==> config.mk <==
export PLATFORM = asap7
export DESIGN_NAME = bsg_chip_comm_link_credit_tx
export DESIGN_NICKNAME = d
export VERILOG_FILES = /design/src/rtl/bsg_chip_comm_link_credit_tx.sv
export SDC_FILE = /design/constraint.sdc
export NUM_CORES = 1
export LEC_CHECK = 0
export ABC_AREA = 0
export BUFFER_PORTS_ARGS = -buffer_cell BUFx4_ASAP7_75t_R
export CORE_MARGIN = 1
export CORE_UTILIZATION = 47
export CORNER = BC
export DETAILED_ROUTE_END_ITERATION = 8
export PLACE_DENSITY = 0.75
export SLEW_MARGIN = 0
export SYNTH_ARGS = -nofsm -noshare
export SYNTH_HDL_FRONTEND = slang
export SYNTH_SLANG_ARGS = --single-unit
==> constraint.sdc <==
# times in ps, capacitances in fF
create_clock -name clk_i -period 160 [get_ports clk_i]
set_input_delay 32 -clock clk_i [delete_from_list [all_inputs] [get_ports clk_i]]
set_output_delay 32 -clock clk_i [all_outputs]
set_load 2 [all_outputs]
==> src/rtl/bsg_chip_comm_link_credit_tx.sv <==
// Credit-based transmitter for one outbound comm-link channel: registered valid/data out,
// credits spent per word and replenished by rising edges of the asynchronous token wire.
module bsg_chip_comm_link_credit_tx #(
    parameter int width_p         = 9,
    parameter int credits_p       = 16,
    parameter int lg_decimation_p = 2,
    localparam int cw             = $clog2(credits_p + 1)
) (
    input  logic               clk_i,
    input  logic               reset_n_i,
    input  logic               v_i,
    input  logic [width_p-1:0] data_i,
    output logic               ready_o,
    output logic               chan_v_o,
    output logic [width_p-1:0] chan_data_o,
    input  logic               chan_tkn_i,
    output logic [cw-1:0]      credits_o,
    output logic               err_overflow_o
);

    // One extra bit so a token return on top of a full counter is visible before saturation.
    localparam logic [cw:0] credits_max_c   = (cw + 1)'(credits_p);
    localparam logic [cw:0] token_credits_c = (cw + 1)'(1 << lg_decimation_p);

    logic [cw-1:0] credits_r;
    logic          s1_r, s2_r, s3_r;
    logic          accept;
    logic          tkn_evt;
    logic [cw:0]   credits_sum;
    logic [cw-1:0] credits_next;
    logic          overflow;

    assign ready_o   = (credits_r != '0);
    assign accept    = v_i & ready_o;
    assign tkn_evt   = s2_r & ~s3_r;
    assign credits_o = credits_r;

    // NOTE: every signal written here gets an unconditional first assignment, so no latch is inferred.
    always_comb begin
        credits_sum = {1'b0, credits_r} - {{cw{1'b0}}, accept};
        if (tkn_evt) begin
            credits_sum = credits_sum + token_credits_c;
        end
        overflow     = (credits_sum > credits_max_c);
        credits_next = overflow ? credits_max_c[cw-1:0] : credits_sum[cw-1:0];
    end

    // NOTE: sequential state uses non-blocking assignments so every flop samples pre-edge values.
    always_ff @(posedge clk_i or negedge reset_n_i) begin
        if (!reset_n_i) begin
            s1_r <= 1'b0;
            s2_r <= 1'b0;
            s3_r <= 1'b0;
        end else begin
            s1_r <= chan_tkn_i;
            s2_r <= s1_r;
            s3_r <= s2_r;
        end
    end

    // Data holds when idle to avoid toggling the pad drivers.
    always_ff @(posedge clk_i or negedge reset_n_i) begin
        if (!reset_n_i) begin
            chan_v_o    <= 1'b0;
            chan_data_o <= '0;
        end else begin
            chan_v_o <= accept;
            if (accept) begin
                chan_data_o <= data_i;
            end
        end
    end

    always_ff @(posedge clk_i or negedge reset_n_i) begin
        if (!reset_n_i) begin
            credits_r      <= credits_max_c[cw-1:0];
            err_overflow_o <= 1'b0;
        end else begin
            credits_r <= credits_next;
            if (overflow) begin
                err_overflow_o <= 1'b1;
            end
        end
    end

endmodule

==> run_results.csv, run 1 <==
group,metric,value,unit
run_status,outcome,"complete, but fails checks",
run_status,violations,"setup timing",
floorplan,start_util,0.506,
global_routing,grt_pass1_vias,1023,
timing,post-route-period-util,1.10,
synthesis,ys_types,22,
drt,first_pass_iters,2,
worst_setup_path,crit_path_end_kind,"flip-flop",
timing,rsz0062_at_grt,"true",
synthesis,synth_top_area_frac,0.514,
cts,clockBufferDepth,2,
synthesis,yosysTopAreaCell,"DFFASRHQNx1",
cts,cts-root-buf,"BUFx2",
floorplan,core_area,27.7,µm²
place,routabilityCongestion,0.500,
job,cap_violations,0,
timing,max_slew_margin,0.867,
drt,vias,1053,
worst_setup_path,crit_arrival,197,ps
drt,drt_wl_total,262,µm
synthesis,synthCells,95,
floorplan,dieArea,55.6,µm²
cts,cts_tree,"built",
timing,layout_min_cycle_time,176,ps
cts,htreeDepth,1,
layout,nNetsFinal,178,
layout,n_antenna_cell,0,
layout,final_common_cell,"BUFx4",
pwr,power_density,50000,nW/µm²
cts,clock_latency,33,ps
floorplan,io_pins,30,
worst_setup_path,critical_path_class,"reg2reg",
timing,fin_ws,-16.3,ps
cts,path_clk_slew,23,ps
layout,fillerInstances,144,
drt,wl_per_cell,1.30,µm
drt,wl_m4,24,µm
pwr,p_leak,12.0,nW
timing,tns,-173,ps
drt,drt_iter0_drc,18,
place,dp_hpwl,208,µm
layout,drive_above_1_share,0.512,
place,portBuffers,29,
layout,final_cell_mix,"25 x BUFx4, 19 x DFFASRHQNx1, 19 x TIEHIx1",
global_routing,overflow,0,
synthesis,synth_area,14.0,µm²
worst_setup_path,cp.required,181,ps
timing,slew_viol_final,0,
synthesis,ys_seq_area_frac,0.514,
worst_setup_path,start_kind,"flip-flop",
global_routing,gr-usage-all-layers,0.0612,
synthesis,postSynthAreaPerCell,0.147,µm²
synthesis,synth_area_leaders,"DFFASRHQNx1 51%, OA21x2 9.5%, AO21x1 6.2%",
floorplan,die_width,7.46,µm
timing,skew,2.93,ps
timing,setup_viol,18,
floorplan,rows,19,
drt,wl_m3,130,µm
synthesis,ys_ff_latch,19,
layout,areaGrowthSynthToFinish,51.5,%
global_routing,grt_max_degree,20,
layout,final_core_utilization,0.766,
timing,fmax,5.67,GHz
drt,wl_m2,95,µm
worst_setup_path,crit_fanout,6,
worst_setup_path,r2r_cells,6,
cts,clkSinkCount,19,
synthesis,synth_warnings,1,
cts,cts_inserted_buffers,3,
pwr,p_total,0.00106,W
global_routing,grt_pass1_wl,440,µm
timing,hold_violations,0,
timing,worst_pin_slew,42.4,ps
hold_path,worstHoldPathType,"in2async",
floorplan,die_h,7.46,µm
drt,via_per_inst,5.21,
drt,ant_nets,0,
drt,drc,0,
pwr,peakVddDrop,23.2,mV
-- worst max-delay path, cell delays in order (launching register included) --
cell	delay, ps
DFFASRHQNx1	59
AND3x2	24
NAND2x2	11
BUFx3	20
BUFx4f	18
AO21x1	14
OA21x2	16
-- flip-flops by register name, indices dropped and copies added, names as in the netlist --
| name | flops |
|---|---|
| s2_r | 1 |
| s1_r | 1 |
| err_overflow_o | 1 |
| chan_v_o | 1 |
| chan_data_o | 9 |
| credits_o | 5 |
| s3_r | 1 |
-- final timing paths --
kind	to	slack, ps	from
worst min register to register	s2_r	32	s1_r
max in group asynchronous	credits_o[4]	124	reset_n_i
min in group clk_i	s1_r	11	chan_tkn_i
worst min-delay path	s3_r	11	reset_n_i
worst max register to register	chan_data_o[6]	-16	credits_o[2]
worst max-delay path	chan_data_o[6]	-16	credits_o[2]
-- repair_timing --
action / 4_1_cts / 5_1_grt
hold endpoints to repair: 3 / 0
endpoints found under the setup margin: 18 / 20
gates cloned: 1 / 0
setup buffers: 5 / 2
pin swaps: 10 / 6
gates resized for setup: 16 / 6
hold buffers: 2 / 0
-- routing by layer --
layer  share of wire  GRT usage
M2              0.36      0.127
M5             0.046     0.0244
M4             0.092     0.0254
M3              0.50      0.124
M7                 0          0
M6                 0          0
-- Yosys cell counts --
| cell type | number |
|---|---|
| INVx1 | 19 |
| BUFx2 | 2 |
| TIEHIx1 | 1 |
| OAI21x1 | 1 |
| AO21x2 | 1 |
| AND2x2 | 3 |
| OR4x1 | 1 |
| OR3x1 | 2 |
| DFFASRHQNx1 | 19 |
| XOR2x1 | 1 |
| AO21x1 | 10 |
| AO22x2 | 1 |
| OR2x2 | 1 |
| NOR2x1 | 2 |
| BUFx6f | 3 |
| AO31x2 | 2 |
| NAND2x2 | 1 |
| OA31x2 | 1 |
| NAND2x1 | 7 |
| AND3x1 | 3 |
| OA21x2 | 13 |
| AND4x1 | 1 |
-- power by group --
part	switching (W)	internal, W
logic	0.000289	0.000395
clock network	0.0000531	0.0000335
registers	0.0000299	0.000261
total	0.000372	0.000690
-- cell type report --
| class | instances | area [µm²] | area share |
|---|---|---|---|
| clock buffer | 4 | 0.292 | 0.0137 |
| multi-input combinational | 52 | 5.63 | 0.265 |
| sequential | 19 | 7.20 | 0.339 |
| timing repair buffer | 51 | 5.26 | 0.248 |
| tap | 38 | 1.11 | 0.0522 |
| tie | 19 | 0.831 | 0.0391 |
| inverter | 19 | 0.904 | 0.0426 |
-- through the flow --
stage / area, µm² / hold WS (ps) / setup WS (ps) / cells
floorplan: 14.8 / 6.21 / -9.40 / 113
global placement: 19.6 / 31.3 / -12.0 / 189
detailed placement: 19.6 / 32.3 / -14.4 / 189
CTS: 20.9 / 10.7 / -20.1 / 200
global route: 21.2 / 9.11 / -21.2 / 202
finish: 21.2 / 10.7 / -16.3 / 202
-- kinds of logic (layout without fill, tap and decap cells) --
| group | Yosys count | count (layout) | share of synthesized area |
|---|---|---|---|
| flops | 19 | 19 | 0.514 |
| compound gates | 29 | 29 | 0.232 |
| other cells | 1 | 19 | 0.00312 |
| simple gates | 21 | 22 | 0.137 |
| xor+xnor | 1 | 1 | 0.0125 |
| buf+inv | 24 | 74 | 0.101 |
Note: power is estimated with default switching activity, not from simulation.
==> run 2, diff against run 1 <==
--- a/config.mk
+++ b/config.mk
@@ -7,11 +7,14 @@
 export LEC_CHECK = 0
 export ABC_AREA = 0
 export BUFFER_PORTS_ARGS = -buffer_cell BUFx4_ASAP7_75t_R
+export CELL_PAD_IN_SITES_DETAIL_PLACEMENT = 0
+export CELL_PAD_IN_SITES_GLOBAL_PLACEMENT = 1
 export CORE_MARGIN = 1
-export CORE_UTILIZATION = 47
+export CORE_UTILIZATION = 37
 export CORNER = BC
 export DETAILED_ROUTE_END_ITERATION = 8
 export PLACE_DENSITY = 0.75
+export RECOVER_POWER = 100
 export SLEW_MARGIN = 0
 export SYNTH_ARGS = -nofsm -noshare
 export SYNTH_HDL_FRONTEND = slang
==> run 2 against run 1 <==
Against the previous run: the run still ends with setup timing unresolved; sequential share of layout area is 1.3 points lower; combinational power is 9.4% higher; register-to-register slack hardly changed; die area is 19% higher; non-clock buffer count is 6 higher; critical path type is now reg2out; final area is 3.8% higher; largest cell class unchanged; largest power group unchanged; final cell count is 5.4% higher.
==> run_results.csv, run 2 (synthesis gave the netlist of run 1 again) <==
group,metric,value,unit
run_status,outcome,"complete, but fails checks",
run_status,violations,"setup timing",
floorplan,core_area,36.2,µm²
timing,worst_pin_slew,66.1,ps
worst_setup_path,start_kind,"flip-flop",
global_routing,gr-usage-all-layers,0.0519,
timing,skew,3.56,ps
worst_setup_path,critical_path_class,"reg2out",
worst_setup_path,reg2reg_slack,-16,ps
cts,htreeDepth,1,
worst_setup_path,slowest_delay,45,ps
timing,post-route-period-util,1.10,
place,dp_hpwl,199,µm
layout,nNetsFinal,183,
worst_setup_path,slowest_stage,"DFFASRHQNx1",
worst_setup_path,crit_arrival,145,ps
worst_setup_path,crit_path_end_kind,"output port",
global_routing,grt_pass1_vias,1065,
pwr,p_comb_frac,0.667,
layout,fillerInstances,197,
timing,fmax,5.66,GHz
pwr,switching_share,0.346,
layout,largest_reg_flops,9,
drt,via_per_inst,5.03,
cts,cts_tree,"built",
pwr,internal_power,0.000734,W
pwr,peakVddDrop,12.7,mV
pwr,p_leak,12.6,nW
timing,slew_viol_final,0,
drt,first_pass_iters,2,
layout,drive_above_1_share,0.538,
place,pre_cts_slack,-12.3,ps
pwr,power.switching,0.000388,W
worst_setup_path,path_cells,"AND2x2 > AND3x4 > NAND2x2 > BUFx6f",
hold_path,worstHoldPathType,"in2reg",
worst_setup_path,crit_fanout,2,
place,routabilityCongestion,0.491,
timing,max_slew_margin,0.793,
floorplan,die_width,8.15,µm
cts,clock_latency,35,ps
layout,final_cell_mix,"24 x BUFx4, 19 x DFFASRHQNx1, 19 x TIEHIx1, 19 x BUFx3, 15 x INVx1",
cts,path_clk_slew,26,ps
layout,n_antenna_cell,0,
timing,hold_violations,0,
drt,ant_nets,0,
pwr,seq_power_share,0.254,
floorplan,die_h,8.15,µm
drt,vias,1072,
drt,wl_per_cell,1.25,µm
timing,fin_ws,-16.6,ps
global_routing,overflow,0,
timing,setup_viol,18,
floorplan,io_pins,30,
cts,cts_inserted_buffers,3,
timing,rsz0062_at_grt,"true",
layout,regMostFlops,"chan_data_o",
worst_setup_path,cp.required,128,ps
drt,drt_wl_total,267,µm
cts,clkSinkCount,19,
pwr,clockPowerShare,0.080,
place,portBuffers,29,
global_routing,grt_pass1_wl,452,µm
job,cap_violations,0,
layout,final_common_cell,"BUFx4",
floorplan,rows,22,
drt,drc,0,
pwr,p_total,0.00112,W
cts,cts-root-buf,"BUFx2",
pwr,power_density,50900,nW/µm²
drt,drt_iter0_drc,16,
cts,clockBufferDepth,2,
floorplan,dieArea,66.5,µm²
timing,layout_min_cycle_time,177,ps
layout,areaGrowthSynthToFinish,57.3,%
floorplan,start_util,0.387,
global_routing,grt_max_degree,20,
-- run 2: changes by cell type in the layout (fill, tap and decap cells not counted), sizes merged --
cell / delta
BUF: +5
INV: +1
NAND2: -1
-- run 2: repair_timing --
action | 4_1_cts | 5_1_grt
endpoints found under the hold margin | 19 | 0
resized for setup | 22 | 6
hold buffers | 2 | 0
pin swaps | 9 | 5
setup buffers | 9 | 1
setup endpoints to repair | 18 | 20
-- run 2: path summary, 6_finish.rpt --
kind	startpoint	endpoint	cells past startpoint
min in group asynchronous	reset_n_i	credits_o[1]	2
min reg2reg	s1_r	s2_r	1
max reg2reg	credits_o[2]	credits_o[0]	6
max in group asynchronous	reset_n_i	credits_o[4]	2
max	credits_o[3]	ready_o	4
min	chan_tkn_i	s1_r	2
-- run 2: worst max-delay path: cells and delay by family, from the launching register on --
kind | cells | cell delay (ps)
simple gates | 3 | 50
flops | 1 | 45
buf+inv | 1 | 13
-- run 2: power by group through the flow --
stage,Sequential (W),Combinational [W],Clock [W]
floorplan,0.000298,0.000381,0
global route,0.000288,0.000774,0.0000949
CTS,0.000285,0.000734,0.0000911
detailed placement,0.000304,0.000598,0
global placement,0.000302,0.000597,0
finish,0.000285,0.000748,0.0000896
-- run 2: layer usage --
| layer | track usage | routed length, µm |
|---|---|---|
| M6 | 0 | 0 |
| M2 | 0.107 | 100 |
| M3 | 0.103 | 131 |
| M4 | 0.0303 | 22 |
| M5 | 0.0149 | 13 |
| M7 | 0 | 0 |
-- run 2: final cells by class --
cell class	count	area, µm²	area share
clock buffers	3	0.219	0.00992
multi-input cells	51	5.58	0.253
inverters	19	0.933	0.0423
well taps	44	1.28	0.0582
tie cells	19	0.831	0.0377
clock inverters	1	0.0875	0.00397
repair buffers	57	5.90	0.268
flip-flops and latches	19	7.20	0.327
-- run 2: metrics by stage --
step / TNS, ps / hold slack (ps) / instance area (µm²) / util / instances
floorplan: -48.1 / 6.21 / 14.8 / - / 113
global placement: -61.3 / 31.2 / 20.0 / 0.552 / 198
detailed placement: -74.7 / 31.6 / 20.0 / 0.552 / 198
CTS: -115 / 9.03 / 21.9 / 0.603 / 212
global route: -201 / 7.90 / 22.0 / 0.608 / 213
finish: -130 / 9.58 / 22.0 / 0.608 / 213
==> run 3, diff against run 2 <==
--- a/config.mk
+++ b/config.mk
@@ -6,7 +6,7 @@
 export NUM_CORES = 1
 export LEC_CHECK = 0
 export ABC_AREA = 0
-export BUFFER_PORTS_ARGS = -buffer_cell BUFx4_ASAP7_75t_R
+export BUFFER_PORTS_ARGS = -buffer_cell BUFx2_ASAP7_75t_R
 export CELL_PAD_IN_SITES_DETAIL_PLACEMENT = 0
 export CELL_PAD_IN_SITES_GLOBAL_PLACEMENT = 1
 export CORE_MARGIN = 1
==> run 3 against run 2 <==
Against the previous run: the run still ends with setup timing unresolved; clock power down 2.3%; die area stayed put; sequential power about the same; worst setup slack got worse by 9.7 ps; register-to-register slack got worse by 4 ps; flip-flop and latch count unchanged; combinational power fell by 9.4%; wire length down 1.9%; utilization fell by 3.2 points.
==> run_results.csv, run 3 (synthesis gave the netlist of run 1 again) <==
group,metric,value,unit
cts,clockBufferDepth,2,
timing,slew_viol_final,0,
layout,areaGrowthSynthToFinish,49.1,%
drt,wl_per_cell,1.25,µm
run_status,violations,"setup timing",
layout,largest_reg_flops,9,
worst_setup_path,critPathMostFrequentCell,"BUFx6f",
worst_setup_path,path_cells,"AND2x2 > AND3x4 > NAND2x2 > BUFx6f > BUFx6f",
layout,multi_input_area,5.58,µm²
global_routing,grt_pass1_vias,1046,
floorplan,io_pins,30,
global_routing,overflow,0,
layout,final_common_cell,"BUFx2",
place,routabilityCongestion,0.492,
global_routing,gr-usage-all-layers,0.0517,
timing,layout_min_cycle_time,186,ps
worst_setup_path,crit_arrival,154,ps
drt,wl_m4,16,µm
drt,first_pass_iters,3,
drt,ant_nets,0,
floorplan,die_h,8.15,µm
floorplan,rows,22,
layout,stdcell_area,20.9,µm²
cts,clkSinkCount,19,
floorplan,dieArea,66.5,µm²
worst_setup_path,slowest_delay,45,ps
drt,drt_iter0_drc,16,
layout,drive_above_1_share,0.512,
drt,drt_wl_total,262,µm
timing,hold_violations,0,
job,cap_violations,0,
layout,fillerInstances,212,
pwr,p_leak,11.3,nW
cts,cts_inserted_buffers,3,
drt,wl_m2,104,µm
cts,cts_tree,"built",
drt,wl_m3,124,µm
timing,rsz0062_at_grt,"true",
pwr,peakVddDrop,11.8,mV
place,postPlaceCellArea,19.2,µm²
worst_setup_path,slowest_stage,"DFFASRHQNx1",
place,dp_hpwl,198,µm
cts,cts-root-buf,"BUFx2",
timing,max_slew_margin,0.799,
floorplan,die_width,8.15,µm
run_status,outcome,"complete, but fails checks",
drt,vias,1047,
drt,via_per_inst,4.99,
worst_setup_path,crit_fanout,2,
global_routing,grt_pass1_wl,436,µm
hold_path,worstHoldPathType,"in2async",
pwr,power_density,50300,nW/µm²
worst_setup_path,cp.required,128,ps
place,portBuffers,29,
timing,post-route-period-util,1.16,
layout,final_cell_mix,"31 x BUFx2, 19 x DFFASRHQNx1, 19 x TIEHIx1",
drt,drc,0,
global_routing,grt_max_degree,20,
timing,tns,-176,ps
worst_setup_path,crit_path_end_kind,"output port",
cts,path_clk_slew,24,ps
timing,fin_ws,-26.3,ps
cts,htreeDepth,1,
cts,clock_latency,34,ps
worst_setup_path,start_kind,"flip-flop",
worst_setup_path,critical_path_class,"reg2out",
layout,seqCellArea,7.20,µm²
timing,skew,2.96,ps
layout,n_antenna_cell,0,
timing,fmax,5.37,GHz
floorplan,core_area,36.2,µm²
timing,setup_viol,16,
floorplan,start_util,0.387,
layout,regMostFlops,"chan_data_o",
timing,worst_pin_slew,64.2,ps
layout,nNetsFinal,180,
-- run 3: changes by cell type in the layout (fill, tap and decap cells not counted) --
cell    before  now
BUFx3       19   18
INVx2        2    1
BUFx6f      10    9
INVx1       15   18
BUFx2        6   31
BUFx4f       1    0
INVx4        2    0
BUFx4       24    0
INVx3        1    0
-- run 3: final cells by class --
type                       instances  share of cell area
tie                               19              0.0398
multi-input combinational         51               0.267
tap                               44              0.0614
inverter                          19              0.0405
sequential                        19               0.345
clock buffer                       4              0.0140
timing repair buffer              54               0.232
-- run 3: layer usage --
metal | GRT usage | vias to the layer above | part of all wire
M3 | 0.101 | 51 | 0.47
M6 | 0 | 0 | 0
M2 | 0.106 | 552 | 0.40
M7 | 0 | - | 0
M4 | 0.0217 | 22 | 0.061
M5 | 0.0260 | 0 | 0.065
M1 | - | 422 | -
-- run 3: through the flow --
stage	worst slack [ps]	hold slack (ps)	total power [W]	instances	util
finish	-26.3	0.797	0.00105	210	0.576
global route	-31.8	1.06	0.00109	210	0.576
CTS	-28.7	2.89	0.00104	210	0.571
detailed placement	-12.2	31.6	0.000861	197	0.529
global placement	-10.8	31.3	0.000858	197	0.529
floorplan	-9.40	6.21	0.000679	113	-
-- run 3: power by group --
part,internal (W),switching (W),total [W]
combinational,0.000387,0.000291,0.000678
clock,0.0000335,0.0000540,0.0000875
sequential,0.000262,0.0000249,0.000286
total,0.000682,0.000370,0.00105
-- run 3: worst paths after layout --
path	from	slack, ps	cells past startpoint	endpoint
min	reset_n_i	0.8	1	credits_o[1]
max	credits_o[3]	-26	5	ready_o
min in group clk_i	chan_tkn_i	6	2	s1_r
max reg2reg	credits_o[1]	-20	7	credits_o[0]
min reg2reg	s1_r	32	1	s2_r
max in group asynchronous	reset_n_i	123	1	credits_o[4]
-- run 3: what timing repair did --
action | 4_1_cts | 5_1_grt
gates cloned | 1 | 0
setup buffers | 7 | 0
hold buffers | 1 | 0
hold endpoints to repair | 1 | 0
pin swaps | 6 | 3
endpoints found under the setup margin | 15 | 19
resized for setup | 13 | 4
-- run 3: critical path, delay by kind of cell, from the launching register on --
kind,cells,cell delay (ps)
buf+inv,2,24
flops,1,45
simple gates,3,51
